File: src/rtl/exe_pkg.sv
// rtl/exe_pkg.sv - shared EXE-stage encodings for the multiply controller
package exe_pkg;

  localparam int XLEN_DEFAULT = 32;

  typedef enum logic [1:0] {
    MUL_OP_MUL    = 2'b00,
    MUL_OP_MULH   = 2'b01,
    MUL_OP_MULHSU = 2'b10,
    MUL_OP_MULHU  = 2'b11
  } mul_op_e;

  typedef enum logic [1:0] {
    MC_IDLE = 2'b00,
    MC_BUSY = 2'b01,
    MC_DONE = 2'b10
  } mc_state_e;

endpackage

File: src/rtl/mul_sign_fix.sv
// rtl/mul_sign_fix.sv - operand magnitudes, result sign flag, product negate and half select
module mul_sign_fix
  import exe_pkg::*;
#(
  parameter int XLEN = XLEN_DEFAULT
) (
  input  logic [1:0]        op_i,
  input  logic [XLEN-1:0]   rs1_i,
  input  logic [XLEN-1:0]   rs2_i,
  output logic [XLEN-1:0]   mag_a_o,
  output logic [XLEN-1:0]   mag_b_o,
  output logic              neg_o,
  output logic              hi_o,
  input  logic              res_neg_i,
  input  logic              res_hi_i,
  input  logic [2*XLEN-1:0] prod_i,
  output logic [XLEN-1:0]   res_o
);

  logic              s1, s2, neg_a, neg_b;
  logic [2*XLEN-1:0] prod_s;

  assign s1    = (op_i == MUL_OP_MULH) || (op_i == MUL_OP_MULHSU);
  assign s2    = (op_i == MUL_OP_MULH);
  assign neg_a = s1 & rs1_i[XLEN-1];
  assign neg_b = s2 & rs2_i[XLEN-1];

  // the most negative value negates to itself, which is its correct unsigned magnitude
  assign mag_a_o = neg_a ? ({XLEN{1'b0}} - rs1_i) : rs1_i;
  assign mag_b_o = neg_b ? ({XLEN{1'b0}} - rs2_i) : rs2_i;
  assign neg_o   = neg_a ^ neg_b;
  assign hi_o    = (op_i != MUL_OP_MUL);

  assign prod_s = res_neg_i ? ({(2*XLEN){1'b0}} - prod_i) : prod_i;
  assign res_o  = res_hi_i ? prod_s[2*XLEN-1:XLEN] : prod_s[XLEN-1:0];

endmodule

File: src/rtl/mul_ctrl.sv
// rtl/mul_ctrl.sv - RV32M multiply sequencer around the shift-add multiplier; MUL_CTRL_PCACHE_EN adds a product cache
module mul_ctrl
  import exe_pkg::*;
#(
  parameter int XLEN = exe_pkg::XLEN_DEFAULT
) (
  input  logic              clk_i,
  input  logic              rst_i,
  input  logic              valid_i,
  input  logic [1:0]        op_i,
  input  logic [XLEN-1:0]   rs1_i,
  input  logic [XLEN-1:0]   rs2_i,
  input  logic              flush_i,
  output logic              stall_o,
  output logic              done_o,
  output logic [XLEN-1:0]   rd_data_o,
  output logic [XLEN-1:0]   mul_a_o,
  output logic [XLEN-1:0]   mul_b_o,
  output logic              mul_req_o,
  output logic              mul_flush_o,
  input  logic              mul_ready_i,
  input  logic [2*XLEN-1:0] mul_result_i
);

  mc_state_e         state_q, state_d;
  logic              neg_r, hi_r;
  logic              neg_new, hi_new, res_neg, res_hi;
  logic [XLEN-1:0]   mag_a, mag_b, res;
  logic [2*XLEN-1:0] res_prod;
  logic              cache_hit, issue, capture;

`ifdef MUL_CTRL_PCACHE_EN
  logic              pc_valid;
  logic [XLEN-1:0]   pc_a, pc_b;
  logic [2*XLEN-1:0] pc_prod;

  assign cache_hit = pc_valid && (pc_a == mag_a) && (pc_b == mag_b);
  // in IDLE the result is built from the cached product with the new instruction's flags
  assign res_prod  = (state_q == MC_IDLE) ? pc_prod : mul_result_i;
`else
  assign cache_hit = 1'b0;
  assign res_prod  = mul_result_i;
`endif

  assign res_neg = (state_q == MC_IDLE) ? neg_new : neg_r;
  assign res_hi  = (state_q == MC_IDLE) ? hi_new : hi_r;

  mul_sign_fix #(.XLEN(XLEN)) u_sign_fix (
    .op_i      (op_i),
    .rs1_i     (rs1_i),
    .rs2_i     (rs2_i),
    .mag_a_o   (mag_a),
    .mag_b_o   (mag_b),
    .neg_o     (neg_new),
    .hi_o      (hi_new),
    .res_neg_i (res_neg),
    .res_hi_i  (res_hi),
    .prod_i    (res_prod),
    .res_o     (res)
  );

  always_comb begin
    state_d = state_q;
    issue   = 1'b0;
    capture = 1'b0;
    if (flush_i) begin
      state_d = MC_IDLE;
    end else begin
      case (state_q)
        MC_IDLE: if (valid_i) begin
          issue   = 1'b1;
          capture = cache_hit;
          state_d = cache_hit ? MC_DONE : MC_BUSY;
        end
        MC_BUSY: if (mul_ready_i) begin
          capture = 1'b1;
          state_d = MC_DONE;
        end
        MC_DONE: state_d = MC_IDLE;
        default: state_d = MC_IDLE;
      endcase
    end
  end

  always_ff @(posedge clk_i or posedge rst_i) begin
    if (rst_i) state_q <= MC_IDLE;
    else       state_q <= state_d;
  end

  always_ff @(posedge clk_i or posedge rst_i) begin
    if (rst_i) begin
      done_o    <= 1'b0;
      rd_data_o <= '0;
      mul_req_o <= 1'b0;
      mul_a_o   <= '0;
      mul_b_o   <= '0;
      neg_r     <= 1'b0;
      hi_r      <= 1'b0;
    end else begin
      mul_req_o <= (state_d == MC_BUSY);
      done_o    <= (state_d == MC_DONE);
      if (issue) begin
        mul_a_o <= mag_a;
        mul_b_o <= mag_b;
        neg_r   <= neg_new;
        hi_r    <= hi_new;
      end
      if (capture) rd_data_o <= res;
    end
  end

`ifdef MUL_CTRL_PCACHE_EN
  always_ff @(posedge clk_i or posedge rst_i) begin
    if (rst_i) begin
      pc_valid <= 1'b0;
      pc_a     <= '0;
      pc_b     <= '0;
      pc_prod  <= '0;
    end else if (flush_i && (state_q == MC_BUSY)) begin
      pc_valid <= 1'b0;
    end else if (capture && (state_q == MC_BUSY)) begin
      pc_valid <= 1'b1;
      pc_a     <= mul_a_o;
      pc_b     <= mul_b_o;
      pc_prod  <= mul_result_i;
    end
  end
`endif

  assign stall_o     = valid_i & (state_q != MC_DONE);
  assign mul_flush_o = flush_i;

  // the instruction must stay put while the multiplier works on it
  a_stable_busy: assert property (@(posedge clk_i) disable iff (rst_i)
    ((state_q == MC_BUSY) && !flush_i) |->
      (valid_i && (mag_a == mul_a_o) && (mag_b == mul_b_o) && (neg_new == neg_r) && (hi_new == hi_r)));

endmodule
File: config.mk
export PLATFORM = ihp-sg13g2
export DESIGN_NAME = mul_ctrl
export DESIGN_NICKNAME = d
export VERILOG_FILES = /design/src/rtl/exe_pkg.sv /design/src/rtl/mul_sign_fix.sv /design/src/rtl/mul_ctrl.sv
export SDC_FILE = /design/constraint.sdc
export NUM_CORES = 1
export LEC_CHECK = 0
export ABC_AREA = 1
export BUFFER_PORTS_ARGS = -buffer_cell sg13g2_buf_2
export CORE_ASPECT_RATIO = 1.2
export CORE_UTILIZATION = 54
export CTS_CLUSTER_SIZE = 6
export DETAILED_ROUTE_END_ITERATION = 7
export GPL_ROUTABILITY_DRIVEN = 0
export PLACE_DENSITY = 0.89
export REMOVE_ABC_BUFFERS = 1
export SLEW_MARGIN = 5
export SYNTH_ARGS = -nofsm -noshare
export SYNTH_HDL_FRONTEND = slang
export SYNTH_HIERARCHICAL = 1
export SYNTH_SLANG_ARGS = --single-unit
export TNS_END_PERCENT = 50
File: constraint.sdc
create_clock -name clk_i -period 2.75 [get_ports clk_i]
set_clock_uncertainty 0.2 [all_clocks]
set_input_delay 0.1375 -clock clk_i [delete_from_list [all_inputs] [get_ports clk_i]]
set_output_delay 0.1375 -clock clk_i [all_outputs]
set_load 0.005 [all_outputs]
After elaboration in Yosys (flattened, before gate mapping)

Index checks and enable logic that the tools add are counted.

Register bits after elaboration: 102
Bits of input ports: 135
Word-level logic and storage cells: 40

Add/subtract/negate cells: 3
Eq/ne operators: 6
Multiplexer cells: 16
Bitwise gates (word level): 4
Reductions and logical operators: 3

Operators with widths:

| kind                                                                  | count |
|---|---|
| 32-bit 2-to-1 mux                                                     | 3 |
| 64-bit 2-to-1 mux                                                     | 1 |
| 1-bit by 32-bit subtractor with 32-bit output, first input constant   | 2 |
| 1-bit by 64-bit subtractor with 64-bit output, first input constant   | 1 |
| 1-bit 2-to-1 mux                                                      | 8 |
| 2-bit by 1-bit equality test with 1-bit output, second input constant | 3 |
| 2-bit 2-to-1 mux                                                      | 3 |
| 2-bit equality test, second input constant                            | 2 |
| 2-bit one-hot mux with 2 select lines                                 | 1 |
| 1-bit AND                                                             | 3 |
| 2-bit zero test                                                       | 1 |
| 2-bit != test, second input constant                                  | 1 |
| 2-bit nonzero test                                                    | 1 |
| 1-bit logical OR                                                      | 1 |
| 1-bit bitwise XOR                                                     | 1 |

Logic depth before layout (Yosys ltp)

Gate-level depths: netlist of run 1.

Depth in word-level cells: 7
Mapped depth: 21
Mapped depth without buffers: 21

Hierarchy

Netlist of run 1, hierarchy kept.

Modules (own cells, without submodules):

| module       | instances | cells each | area an instance (um^2) |
|---|---|---|---|
| mul_ctrl     | 1         | 446        | 7638.6 |
| mul_sign_fix | 1         | 597        | 5403.2 |

Worst setup path before layout of run 1

Ideal clock, no wire load.

Path kind: input to register
Start: input rs1_i[2]
End: register mul_a_o[28]
Data arrival time: 2.182 ns
Data required time: 2.432 ns
Slack: 0.249 ns
Stages on the path: 21
Buffers on the path: 1
Path through: inv_1 nand4_1 nor2_1 nand2_1 nor2_1 nand3b_1 nor2_1 nand2b_1 nor2_1 nand2b_1 nor2_1 nand2b_1 nor3_2 nand4_1 nor3_1 nand3_1 buf_1 o21ai_1 xnor2_1 nand3_1 nand2_1

Cells in the longest elaborated chain, start to end: 2

RTL lines:

| element                                       | line               | source |
|---|---|---|
| start, declared                               | mul_ctrl.sv:11     | `input logic [XLEN-1:0] rs1_i,` |
| 1-bit by 32-bit subtractor with 32-bit output | mul_sign_fix.sv:29 | `assign mag_a_o = neg_a ? ({XLEN{1'b0}} - rs1_i) : rs1_i;` |
| 32-bit 2-to-1 mux                             | mul_sign_fix.sv:29 |  |
| named net mag_a[28]                           | mul_ctrl.sv:28     | `logic [XLEN-1:0] mag_a, mag_b, res;` |
| end signal, assigned                          | mul_ctrl.sv:103    | `mul_a_o <= mag_a;` |
| end, declared                                 | mul_ctrl.sv:17     | `output logic [XLEN-1:0] mul_a_o,` |

The timed path passes the listed nets, and every way through them passes these cells.
A chain may end at the register's enable or synchronous reset.

Final worst setup path of run 1

Start: input rs1_i[5]
End: register mul_a_o[26]

Same word-level chain as after synthesis.

==> results of run 1 <==
state kept, by name, indices dropped and copies added, names as in the netlist:
register   count
mul_a_o       32
state_q        1
hi_r           1
rd_data_o     32
mul_b_o       32
neg_r          1
done_o         1
critical path: stages:
cell and delay [ns]:
sg13g2_dlygate4sd3_1 0.37, sg13g2_buf_2 0.08, sg13g2_inv_2 0.05, sg13g2_nand2_2 0.08, sg13g2_nor2_2 0.09, sg13g2_nand3b_1 0.16
sg13g2_nor2_2 0.10, sg13g2_nand2b_1 0.10, sg13g2_nor2_2 0.10, sg13g2_nand2b_1 0.13, sg13g2_nor2_2 0.11, sg13g2_nand2b_1 0.14
sg13g2_nor3_2 0.16, sg13g2_nand4_1 0.21, sg13g2_nor3_2 0.15, sg13g2_buf_2 0.11, sg13g2_nand2_1 0.09, sg13g2_o21ai_1 0.16
sg13g2_xnor2_1 0.14, sg13g2_nand3_1 0.15, sg13g2_nand2_1 0.07
cells by family after synthesis:
logic type	after synthesis	share of synthesized area, %
compound gates	158	11.3
flops	100	37.6
buf+inv	143	7.22
simple gates	572	36.1
xor+xnor	70	7.79
per-layer routing:
| metal | global-route usage, % | up-vias |
|---|---|---|
| Metal5 | 0 | - |
| Metal4 | 3.83 | 44 |
| Metal3 | 21.6 | 994 |
| Metal2 | 40.5 | 4529 |
| Metal1 | - | 4380 |
power by group through the flow:
stage                     clock network, mW  logic (mW)  registers [mW]
final                                  1.39        1.37            2.60
after global routing                   1.44        1.48            2.62
after CTS                              1.36        1.26            2.57
after detailed placement                  0        1.13            2.58
after global placement                    0        1.10            2.57
after floorplan                           0       0.564            2.58
area by class of cell:
type / instances / area, sq um / share of cell area, %
timing repair buffer: 482 / 4960 / 26.9
multi-input combinational: 800 / 7260 / 39.4
clock inverter: 12 / 65.3 / 0.355
sequential: 100 / 4900 / 26.6
clock buffer: 17 / 749 / 4.07
inverter: 87 / 477 / 2.59
synthesized netlist by cell type:
cell	instances
sg13g2_nor4_1	2
sg13g2_nor2_2	7
sg13g2_buf_1	42
sg13g2_nand3b_1	8
sg13g2_and2_1	2
sg13g2_or3_1	1
sg13g2_a21o_1	8
sg13g2_or2_2	1
sg13g2_a21oi_1	69
sg13g2_buf_8	1
sg13g2_a22oi_1	2
sg13g2_nand2_1	275
sg13g2_a21oi_2	1
sg13g2_nor2b_2	2
sg13g2_dfrbpq_1	100
sg13g2_o21ai_1	78
sg13g2_xnor2_1	59
sg13g2_buf_2	9
sg13g2_nand4_1	15
sg13g2_nor3_1	10
sg13g2_or2_1	1
sg13g2_nand3_1	152
sg13g2_buf_4	4
sg13g2_nand2_2	7
sg13g2_xor2_1	11
sg13g2_nor3_2	7
sg13g2_inv_1	87
sg13g2_nand2b_1	13
sg13g2_nor2_1	69
per-stage QoR:
| step | instances | util [%] | instance area, sq um | total power [mW] | worst slack (ns) |
|---|---|---|---|---|---|
| 5_1_grt | 1498 | 78.2 | 18400 | 5.55 | -0.196 |
| 6_report | 1498 | 78.2 | 18400 | 5.37 | -0.174 |
| 3_3_place_gp | 1321 | 65.5 | 15400 | 3.67 | 0.0505 |
| 3_5_place_dp | 1321 | 65.5 | 15400 | 3.71 | -0.136 |
| 4_1_cts | 1462 | 76.7 | 18100 | 5.19 | 0.00279 |
| 2_1_floorplan | 987 | - | 12600 | 3.14 | -2.28 |
final timing paths:
path | slack (ns) | depth (start not counted) | endpoint | startpoint
worst max register to register | 0.28 | 13 | rd_data_o[24] | done_o
worst min-delay path | 0.01 | 5 | rd_data_o[1] | mul_result_i[1]
max in group asynchronous | 1.50 | 5 | rd_data_o[17] | rst_i
min in group asynchronous | 0.03 | 2 | rd_data_o[1] | rst_i
worst min register to register | 0.08 | 2 | rd_data_o[4] | rd_data_o[4]
worst max-delay path | -0.17 | 21 | mul_a_o[26] | rs1_i[5]
timing repair:
action                     in CTS  in global routing
hold buffers                  112                  0
setup buffers                   0                 36
resized for setup               0                 19
setup endpoints to repair       0                 31
hold endpoints to repair       95                  0
==> impl_summary.txt, run 1 <==
----------------------------------------------------
[Outcome]
  Outcome ... complete, but fails checks
  Violated checks ... fanout limit, setup timing

[Timing]
  Number of max-fanout violations in the final report ... 1
  Minimum period implied by the final worst setup slack ... ~2.9 ns
  Setup tns final ... -1.23 ns
  Worst hold margin ... 0.0111 ns
  Fmax ... roughly 340 MHz
  Slew at the pin with the worst max-slew slack ... between 0.4 and 0.5 ns
  Part of the cycle the worst path needs ... 106%
  Number of failing hold endpoints at the final stage ... 0
  Relative max-transition margin ... ~83%
  Setup WS post-layout ... -0.174 ns
  RSZ-0062 raised after global routing ... yes
  Max-slew violation count ... 0
  Final setup violation count ... 15

[Drt]
  Routed Metal3 length ... about 18,000 um
  Iteration count of the initial detailed-routing pass ... 4
  Highest metal layer used by the detailed router ... Metal5
  Vias per cell ... ~6.6
  Residual DRC ... 0
  Wire length on Metal4 ... 7610 um
  Wirelength, routed ... 47,700 um
  Total vias in the final route ... slightly below 10,000
  Metal2 layer wirelength in the final routing ... 21,400 um
  DR WL/cell ... approximately 32 um
  Post-detailed-route count of antenna-violating nets ... 0
  DRT iter0 DRCs ... about 1,200

[Global routing]
  Antenna violations before repair ... 0
  Via count of the first global-routing pass ... 8,885
  Largest net degree at the start of global routing ... 17
  Wire length of the first global-routing pass ... around 66,000 um
  Overall Global Routing Usage ... 15.9%
  Overflow left after global routing ... 0

[Pwr]
  Proportion of total power due to net switching ... 26.5%
  Sequential Power Share ... 48.5%
  Share of total power in combinational logic ... 25.6%
  Net switching power figure ... 1.43 mW
  Clock network fraction of total power ... 25.9%
  Pwr dens ... between 200 and 300 mW/mm^2
  P_leak ... 494 nW
  Internal power of the cells ... 3.94 mW
  VDD IR-drop max ... 8030 uV

[Min path]
  Worst hold-check path type ... input pin to flip-flop

[Yosys]
  Part of the Yosys area used for sequential elements ... 37.6%
  Top cell type by total area after synthesis ... sg13g2_dfrbpq_1
  Count of synthesis-stage warnings from yosys ... 4
  Post-Synthesis Cell Area ... 0.0130 sq mm
  Top cells by area, synth ... sg13g2_dfrbpq_1, sg13g2_nand2_1, sg13g2_nand3_1, sg13g2_xnor2_1, sg13g2_o21ai_1
  Post-synthesis cell type count ... 29
  Fraction of synthesized cell area taken by the top area cell type ... a little under two fifths
  Count of mapped cells out of synthesis ... 1,043
  Syn avg cell area ... 12.5 sq um
  Number of register bits inferred by synthesis ... 100

[Floorplan]
  Die Span X ... 177 um
  Total number of tap cells ... 0
  IO Count ... 235
  Number of rows created at floorplan ... 44
  Starting density of the core ... a little under three fifths
  Die height ... 205 um
  Std-Cell Core Area ... 0.0236 sq mm
  Full die area ... 0.0363 sq mm

[Placement]
  Detailed Place HPWL ... roughly 27,000 um
  Number of buffers added on ports ... 234

[Setup path]
  Worst Path Max Fanout ... 3
  CP startpoint kind ... input pin
  Category of the most critical setup path ... input pin to flip-flop
  Data arrival time at the worst-slack endpoint ... 2.90 ns
  Required @ worst endpoint ... 2.72 ns
  Element type at the critical path end ... flip-flop

[CTS]
  Total CTS buffers ... 17
  Worst-skew pair later-pin latency ... 0.29 ns
  Clock sink total ... 100
  Root buf cell ... sg13g2_buf_8
  H-tree depth ... 4
  Clock tree from TritonCTS ... done
  Register clock-pin slew on the reported worst setup and hold paths ... 0.03 ns
  Buffer depth of the longest clock path ... 2

[Layout]
  Most common cell after layout, fill and taps aside ... sg13g2_nand2_1
  Share of post-route cells with drive strength above 1 ... 19.9%
  Ant diodes ... 0
  Final net count ... ~1,600
  Most frequent cells in the layout ... sg13g2_nand2_1, sg13g2_buf_2, sg13g2_nand3_1, sg13g2_buf_1, sg13g2_dlygate4sd3_1
  Count of fill cells added during filler insertion ... 902
  Growth of design area from synthesis to finish ... 41.1%

[Run]
  Number of maximum-capacitance constraint violations ... 0

----------------------------------------------------
(Power assumes the default switching activity.)
==> run 2: changes to the inputs <==
- CORE_UTILIZATION: 54 -> 55
- PLACE_DENSITY: 0.89 -> 0.9
- clock period: 2.75 -> 3.6 ns (I/O delays scaled with it)
==> impl_summary.txt, run 2 (synthesized netlist as in run 1, its figures left out) <==
----------------------------------------------------
[Timing]
  Max-slew violation count ... 0 (unchanged)
  Number of failing hold endpoints at the final stage ... 0 (unchanged)
  Relative max-transition margin ... 84.7% (was 83.2%)
  Setup WS post-layout ... -0.110 ns (was -0.174 ns)
  Final setup violation count ... 1 (was 15)
  Fmax ... 270 MHz
  Slew at the pin with the worst max-slew slack ... 0.385 ns (was 0.422 ns)
  Number of max-fanout violations in the final report ... 1 (unchanged)
  Worst hold margin ... 0.0173 ns (was 0.0111 ns)
  Minimum period implied by the final worst setup slack ... about 3.7 ns
  RSZ-0062 raised after global routing ... yes (unchanged)
  Setup tns final ... -0.110 ns (was -1.23 ns)
  Part of the cycle the worst path needs ... 103%

[Setup path]
  R2r endpoint ... rd_data_o[28] (was rd_data_o[24])
  R2r setup slk ... 1.36 ns (was 0.28 ns)
  Largest stage delay on the critical path ... 0.44 ns (was 0.37 ns)
  Required @ worst endpoint ... 3.58 ns (was 2.72 ns)
  Critical path, cell by cell ... dlygate4sd3_1 > buf_2 > inv_1 > nand4_1 > nor2_2 > nand2_2 > nor2_2 > nand3b_1 > nor2_1 > nand2b_1 > nor2_1 > nand2b_1 > nor2_1 > nand2b_1 > nor3_2 > nand4_1 > buf_2 > nor3_2 > nand2_1 > o21ai_1 > xnor2_1 > dlygate4sd3_1 > nand3_1 > nand2_1 (was dlygate4sd3_1 > buf_2 > inv_2 > nand2_2 > nor2_2 > nand3b_1 > nor2_2 > nand2b_1 > nor2_2 > nand2b_1 > nor2_2 > nand2b_1 > nor3_2 > nand4_1 > nor3_2 > buf_2 > nand2_1 > o21ai_1 > xnor2_1 > nand3_1 > nand2_1)
  Category of the most critical setup path ... input pin to flip-flop (unchanged)
  Data arrival time at the worst-slack endpoint ... 3.69 ns (was 2.90 ns)
  Crit-path slowest cell ... sg13g2_dlygate4sd3_1 (unchanged)
  Number of buffer and inverter stages on the critical path ... 5 (was 4)
  Worst Path Max Fanout ... 4 (was 3)
  Cell count of the worst reg-to-reg path ... 13 (unchanged)
  Total number of cells along the worst setup path ... 24 (was 21)
  CP startpoint kind ... input pin (unchanged)
  R2R Path Start ... done_o (unchanged)
  Family with the most delay on the worst path ... simple AND/OR/NAND/NOR gates (unchanged)
  End point of the critical path ... mul_a_o[26] (unchanged)
  Element type at the critical path end ... flip-flop (unchanged)
  Setup crit start ... rs1_i[1] (was rs1_i[5])

[Floorplan]
  Full die area ... 0.0358 sq mm (was 0.0363 sq mm)
  Starting density of the core ... 55.9% (was 55.4%)
  Number of rows created at floorplan ... 44 (unchanged)
  Die height ... 204 um (was 205 um)
  IO Count ... 235 (unchanged)
  Std-Cell Core Area ... 0.0233 sq mm (was 0.0236 sq mm)
  Die Span X ... 176 um (was 177 um)
  Total number of tap cells ... 0 (unchanged)

[Placement]
  Cell area after placement ... 0.0153 sq mm (was 0.0154 sq mm)
  Detailed Place HPWL ... 27,300 um (was 27,500 um)
  Number of buffers added on ports ... 234 (unchanged)
  Dpl cells ... 1,308 (was 1,321)

[Run]
  Number of maximum-capacitance constraint violations ... 0 (unchanged)

[Global routing]
  Antenna violations before repair ... 0 (unchanged)
  Via count of the first global-routing pass ... 8,645 (was 8,885)
  Wire length of the first global-routing pass ... 62,600 um (was 65,500 um)
  Largest net degree at the start of global routing ... 17 (unchanged)
  Overflow left after global routing ... 0 (unchanged)
  Overall Global Routing Usage ... 15.4% (was 15.9%)

[Layout]
  Growth of design area from synthesis to finish ... 33.6% (was 41.1%)
  Share of post-route cells with drive strength above 1 ... 19.8% (was 19.9%)
  Top flop regs ... mul_a_o (32), mul_b_o (32), rd_data_o (32) (unchanged)
  Final instance area ... 0.0174 sq mm (was 0.0184 sq mm)
  Final net count ... 1,544 (was 1,623)
  Post-Layout Cell Count ... 1,419 (was 1,498)
  Most frequent cells in the layout ... sg13g2_nand2_1, sg13g2_buf_2, sg13g2_nand3_1, sg13g2_dfrbpq_1, sg13g2_inv_1 (was sg13g2_nand2_1, sg13g2_buf_2, sg13g2_nand3_1, sg13g2_buf_1, sg13g2_dlygate4sd3_1)
  Count of fill cells added during filler insertion ... 986 (was 902)
  Ant diodes ... 0 (unchanged)
  Most common cell after layout, fill and taps aside ... sg13g2_nand2_1 (unchanged)

[Pwr]
  Pwr dens ... 230 mW/mm^2 (was 292 mW/mm^2)
  VDD IR-drop max ... 4850 uV (was 8030 uV)
  P_leak ... 512 nW (was 494 nW)

[CTS]
  Worst-skew pair later-pin latency ... 0.30 ns (was 0.29 ns)
  Clock tree from TritonCTS ... done (unchanged)
  Buffer depth of the longest clock path ... 2 (unchanged)
  H-tree depth ... 4 (unchanged)
  Root buf cell ... sg13g2_buf_8 (unchanged)
  Clock sink total ... 100 (unchanged)
  Register clock-pin slew on the reported worst setup and hold paths ... 0.03 ns (about the same)
  Total CTS buffers ... 17 (unchanged)

[Drt]
  Residual DRC ... 0 (unchanged)
  DRT iter0 DRCs ... 1,057 (was 1,174)
  Iteration count of the initial detailed-routing pass ... 5 (was 4)
  Post-detailed-route count of antenna-violating nets ... 0 (unchanged)
  Metal2 layer wirelength in the final routing ... 19,300 um (was 21,400 um)
  Total vias in the final route ... 9,340 (was 9,947)
  Wire length on Metal4 ... 5520 um (was 7610 um)
  Wirelength, routed ... 42,300 um (was 47,700 um)
  Highest metal layer used by the detailed router ... Metal5 (unchanged)
  Vias per cell ... 6.58 (was 6.64)
  Routed Metal3 length ... 17,300 um (was 18,500 um)
  DR WL/cell ... 29.8 um (was 31.9 um)

[Min path]
  Hold path startpoint ... mul_result_i[59] (was mul_result_i[1])
  Worst hold-check path type ... input pin to flip-flop (unchanged)

[Outcome]
  Violated checks ... fanout limit, setup timing (unchanged)
  Outcome ... complete, but fails checks (unchanged)

----------------------------------------------------
run 2: changes by cell type in the layout (fill, tap and decap cells not counted), moves of 2 or more:
cell / previous run / this run
sg13g2_dlygate4sd3_1: 111 / 74
sg13g2_inv_2: 2 / 0
sg13g2_nor3_2: 10 / 8
sg13g2_inv_1: 97 / 99
sg13g2_nor3_1: 7 / 9
sg13g2_buf_1: 129 / 94
sg13g2_nor2_1: 62 / 67
sg13g2_nor2_2: 14 / 9
sg13g2_buf_2: 240 / 235
run 2: power breakdown:
part / internal [mW] / total [mW] / switching [mW]
clock: 0.676 / 1.06 / 0.379
sequential: 1.87 / 1.98 / 0.109
combinational: 0.428 / 0.973 / 0.545
total: 2.97 / 4.01 / 1.03
run 2: layout make-up:
cell class                 instances  area (sq um)  area share, %
multi-input combinational        800          7220           41.4
sequential                       100          4900           28.1
timing repair buffer             403          4020           23.1
clock buffer                      17           749           4.30
inverter                          87           474           2.72
clock inverter                    12          65.3          0.375
run 2: worst min path at each step:
stage / slack, ns / cells past startpoint / end
after floorplan: 0.07 / 2 / neg_r
after global placement: 0.07 / 2 / mul_a_o[4]
after detailed placement: 0.08 / 2 / rd_data_o[2]
after CTS: 0.002 / 6 / rd_data_o[29]
after global routing: 0.02 / 5 / rd_data_o[13]
final: 0.02 / 5 / rd_data_o[27]
run 2: layer usage:
metal,vias up,global-route usage (%)
Metal5,-,0
Metal4,32,2.95
Metal3,802,21.8
Metal2,4275,39.4
Metal1,4231,-
run 2: metrics by stage:
stage / setup slack [ns] / utilization, % / total power, mW
finish: -0.110 / 74.8 / 4.01
global route: -0.0935 / 74.8 / 4.16
CTS: 0.315 / 74.4 / 3.93
detailed placement: 0.427 / 65.8 / 2.83
global placement: 0.561 / 65.8 / 2.81
floorplan: -1.43 / - / 2.40
run 2: worst min-delay path: stages:
cell and delay, ns:
sg13g2_buf_2 0.07, sg13g2_nor2_1 0.07, sg13g2_o21ai_1 0.07, sg13g2_nand3_1 0.05, sg13g2_nand2_1 0.05
run 2: what timing repair did:
item                       4_1_cts  5_1_grt
hold endpoints to repair        74        0
resized for setup                0        4
setup buffers                    0        8
hold buffers                    74        0
setup endpoints to repair        0        8
==> run 3: changes to the inputs <==
- CELL_PAD_IN_SITES_DETAIL_PLACEMENT: unset -> 0
- CELL_PAD_IN_SITES_GLOBAL_PLACEMENT: unset -> 1
- CORE_UTILIZATION: 55 -> 43
- PLACE_DENSITY: 0.9 -> 0.94
==> impl_summary.txt, run 3 (synthesized netlist as in run 1, its figures left out) <==
----------------------------------------------------
[Global routing]
  Overall Global Routing Usage ... 11.2% (was 15.4%)
  Overflow left after global routing ... 0 (unchanged)
  Antenna violations before repair ... 0 (unchanged)
  Wire length of the first global-routing pass ... 56,700 um (was 62,600 um)
  Largest net degree at the start of global routing ... 17 (unchanged)
  Via count of the first global-routing pass ... 8,169 (was 8,645)

[Timing]
  Fmax ... 290 MHz (was 270 MHz)
  Part of the cycle the worst path needs ... 95.7% (was 103%)
  Slew at the pin with the worst max-slew slack ... 0.539 ns (was 0.385 ns)
  RSZ-0062 raised after global routing ... yes (unchanged)
  Number of failing hold endpoints at the final stage ... 0 (unchanged)
  Minimum period implied by the final worst setup slack ... 3.44 ns (was 3.71 ns)
  Final setup violation count ... 0 (was 1)
  Max-slew violation count ... 0 (unchanged)
  Setup tns final ... 0 ns (was -0.110 ns)
  Worst hold margin ... 0.0159 ns (was 0.0173 ns)
  Number of max-fanout violations in the final report ... 1 (unchanged)
  Relative max-transition margin ... 78.5% (was 84.7%)

[Min path]
  Hold path cells ... 5 (unchanged)
  Endpoint with the worst hold slack ... rd_data_o[18] (was rd_data_o[27])
  Hold path startpoint ... mul_result_i[18] (was mul_result_i[59])
  Worst hold-check path type ... input pin to flip-flop (unchanged)

[Drt]
  Post-detailed-route count of antenna-violating nets ... 0 (unchanged)
  Residual DRC ... 0 (unchanged)
  DRT iter0 DRCs ... 505 (was 1,057)
  DR WL/cell ... 25.9 um (was 29.8 um)
  Iteration count of the initial detailed-routing pass ... 4 (was 5)
  Wirelength, routed ... 37,100 um (was 42,300 um)
  Vias per cell ... 5.75 (was 6.58)
  Total vias in the final route ... 8,238 (was 9,340)

[Setup path]
  Data arrival time at the worst-slack endpoint ... 3.43 ns (was 3.69 ns)
  Category of the most critical setup path ... input pin to flip-flop (unchanged)
  Worst Path Max Fanout ... 5 (was 4)
  R2r endpoint ... rd_data_o[24] (was rd_data_o[28])
  CP startpoint kind ... input pin (unchanged)
  Setup crit start ... mul_result_i[4] (was rs1_i[1])
  R2r setup slk ... 0.93 ns (was 1.36 ns)
  Element type at the critical path end ... flip-flop (unchanged)
  R2R Path Start ... done_o (unchanged)
  Cell count of the worst reg-to-reg path ... 14 (was 13)
  Required @ worst endpoint ... 3.59 ns (was 3.58 ns)

[Layout]
  Ant diodes ... 0 (unchanged)
  Final net count ... 1,558 (was 1,544)
  Top flop regs ... mul_a_o (32), mul_b_o (32), rd_data_o (32) (unchanged)
  Most frequent cells in the layout ... sg13g2_nand2_1, sg13g2_buf_2, sg13g2_nand3_1, sg13g2_dfrbpq_1, sg13g2_inv_1 (unchanged)
  Share of post-route cells with drive strength above 1 ... 19.3% (was 19.8%)
  Most common cell after layout, fill and taps aside ... sg13g2_nand2_1 (unchanged)
  Post-Layout Cell Count ... 1,433 (was 1,419)
  Growth of design area from synthesis to finish ... 35.3% (was 33.6%)

[Outcome]
  Outcome ... complete, but fails checks (unchanged)
  Violated checks ... fanout limit (was fanout limit, setup timing)

[Floorplan]
  Std-Cell Core Area ... 0.0299 sq mm (was 0.0233 sq mm)
  Total number of tap cells ... 0 (unchanged)
  Starting density of the core ... 43.6% (was 55.9%)
  Number of rows created at floorplan ... 50 (was 44)
  Die height ... 226 um (was 204 um)
  Full die area ... 0.0438 sq mm (was 0.0358 sq mm)
  Die Span X ... 194 um (was 176 um)
  IO Count ... 235 (unchanged)

[Placement]
  Number of buffers added on ports ... 234 (unchanged)
  Dpl cells ... 1,310 (was 1,308)
  Detailed Place HPWL ... 27,900 um (was 27,300 um)

[Pwr]
  VDD IR-drop max ... 13,800 uV (was 4850 uV)
  P_leak ... 890 nW (was 512 nW)
  Pwr dens ... 224 mW/mm^2 (was 230 mW/mm^2)

[Run]
  Number of maximum-capacitance constraint violations ... 0 (unchanged)

[CTS]
  Worst-skew pair later-pin latency ... 0.30 ns (about the same)
  H-tree depth ... 4 (unchanged)
  Clock tree from TritonCTS ... done (unchanged)
  Root buf cell ... sg13g2_buf_8 (unchanged)
  Buffer depth of the longest clock path ... 2 (unchanged)
  Register clock-pin slew on the reported worst setup and hold paths ... 0.03 ns (about the same)
  Clock sink total ... 100 (unchanged)
  Total CTS buffers ... 17 (unchanged)

----------------------------------------------------
==> run 3: through the flow <==
stage	worst slack [ns]	utilization (%)	instance area [sq um]	power (mW)
final	0.156	58.9	17600	3.94
after global routing	-0.00689	58.9	17600	4.12
after CTS	0.181	58.8	17600	3.95
after detailed placement	0.377	51.2	15300	2.84
after global placement	0.491	51.2	15300	2.82
after floorplan	-1.43	-	12600	2.40
==> run 3: worst max-delay path, cell delays in order <==
cell and delay, ns:
sg13g2_dlygate4sd3_1 0.38, sg13g2_buf_2 0.09, sg13g2_inv_1 0.03, sg13g2_nand4_1 0.23, sg13g2_nor3_2 0.19, sg13g2_nand4_1 0.22
sg13g2_nor3_2 0.16, sg13g2_nand3_1 0.20, sg13g2_nor3_1 0.16, sg13g2_nand3_1 0.15, sg13g2_nand2_2 0.09, sg13g2_nand4_1 0.23
sg13g2_nor3_2 0.22, sg13g2_nand2_2 0.10, sg13g2_nor2b_2 0.08, sg13g2_a21oi_1 0.08, sg13g2_a21oi_1 0.10, sg13g2_dlygate4sd3_1 0.40
sg13g2_nand3_1 0.08, sg13g2_nand2_1 0.05
==> run 3: worst max path at each step <==
| stage | slack (ns) | end | depth (start not counted) |
|---|---|---|---|
| after floorplan | -1.43 | rd_data_o[24] | 13 |
| after global placement | 0.49 | rd_data_o[31] | 20 |
| after detailed placement | 0.38 | rd_data_o[31] | 20 |
| after CTS | 0.18 | rd_data_o[24] | 20 |
| after global routing | -0.007 | rd_data_o[24] | 20 |
| final | 0.16 | rd_data_o[24] | 20 |
==> run 3: final cells by class <==
class / count / area (sq um)
Fill cell: 1629 / 12300
Timing Repair Buffer: 417 / 4250
Clock buffer: 17 / 749
Clock inverter: 12 / 65.3
Multi-Input combinational cell: 800 / 7210
Sequential cell: 100 / 4900
Inverter: 87 / 474
==> run 3: per-layer routing <==
| layer | GRT usage [%] | up-vias | wire, um |
|---|---|---|---|
| Metal5 | 0 | - | 0 |
| Metal2 | 28.0 | 3783 | 19300 |
| Metal3 | 17.6 | 198 | 16800 |
| Metal4 | 0.0495 | 0 | 1080 |
| Metal1 | - | 4257 | - |
==> run 3: repair_timing <==
action,4_1_cts,5_1_grt
hold endpoints to repair,81,0
hold buffers,88,0
endpoints found under the setup margin,0,2
gates resized for setup,0,1
setup buffers,0,6
==> run 3: power by group <==
group          internal, mW  total, mW  switching, mW
Clock                 0.676       1.03          0.357
Combinational         0.439      0.944          0.505
Sequential             1.87       1.97         0.0994
Total                  2.98       3.94          0.961
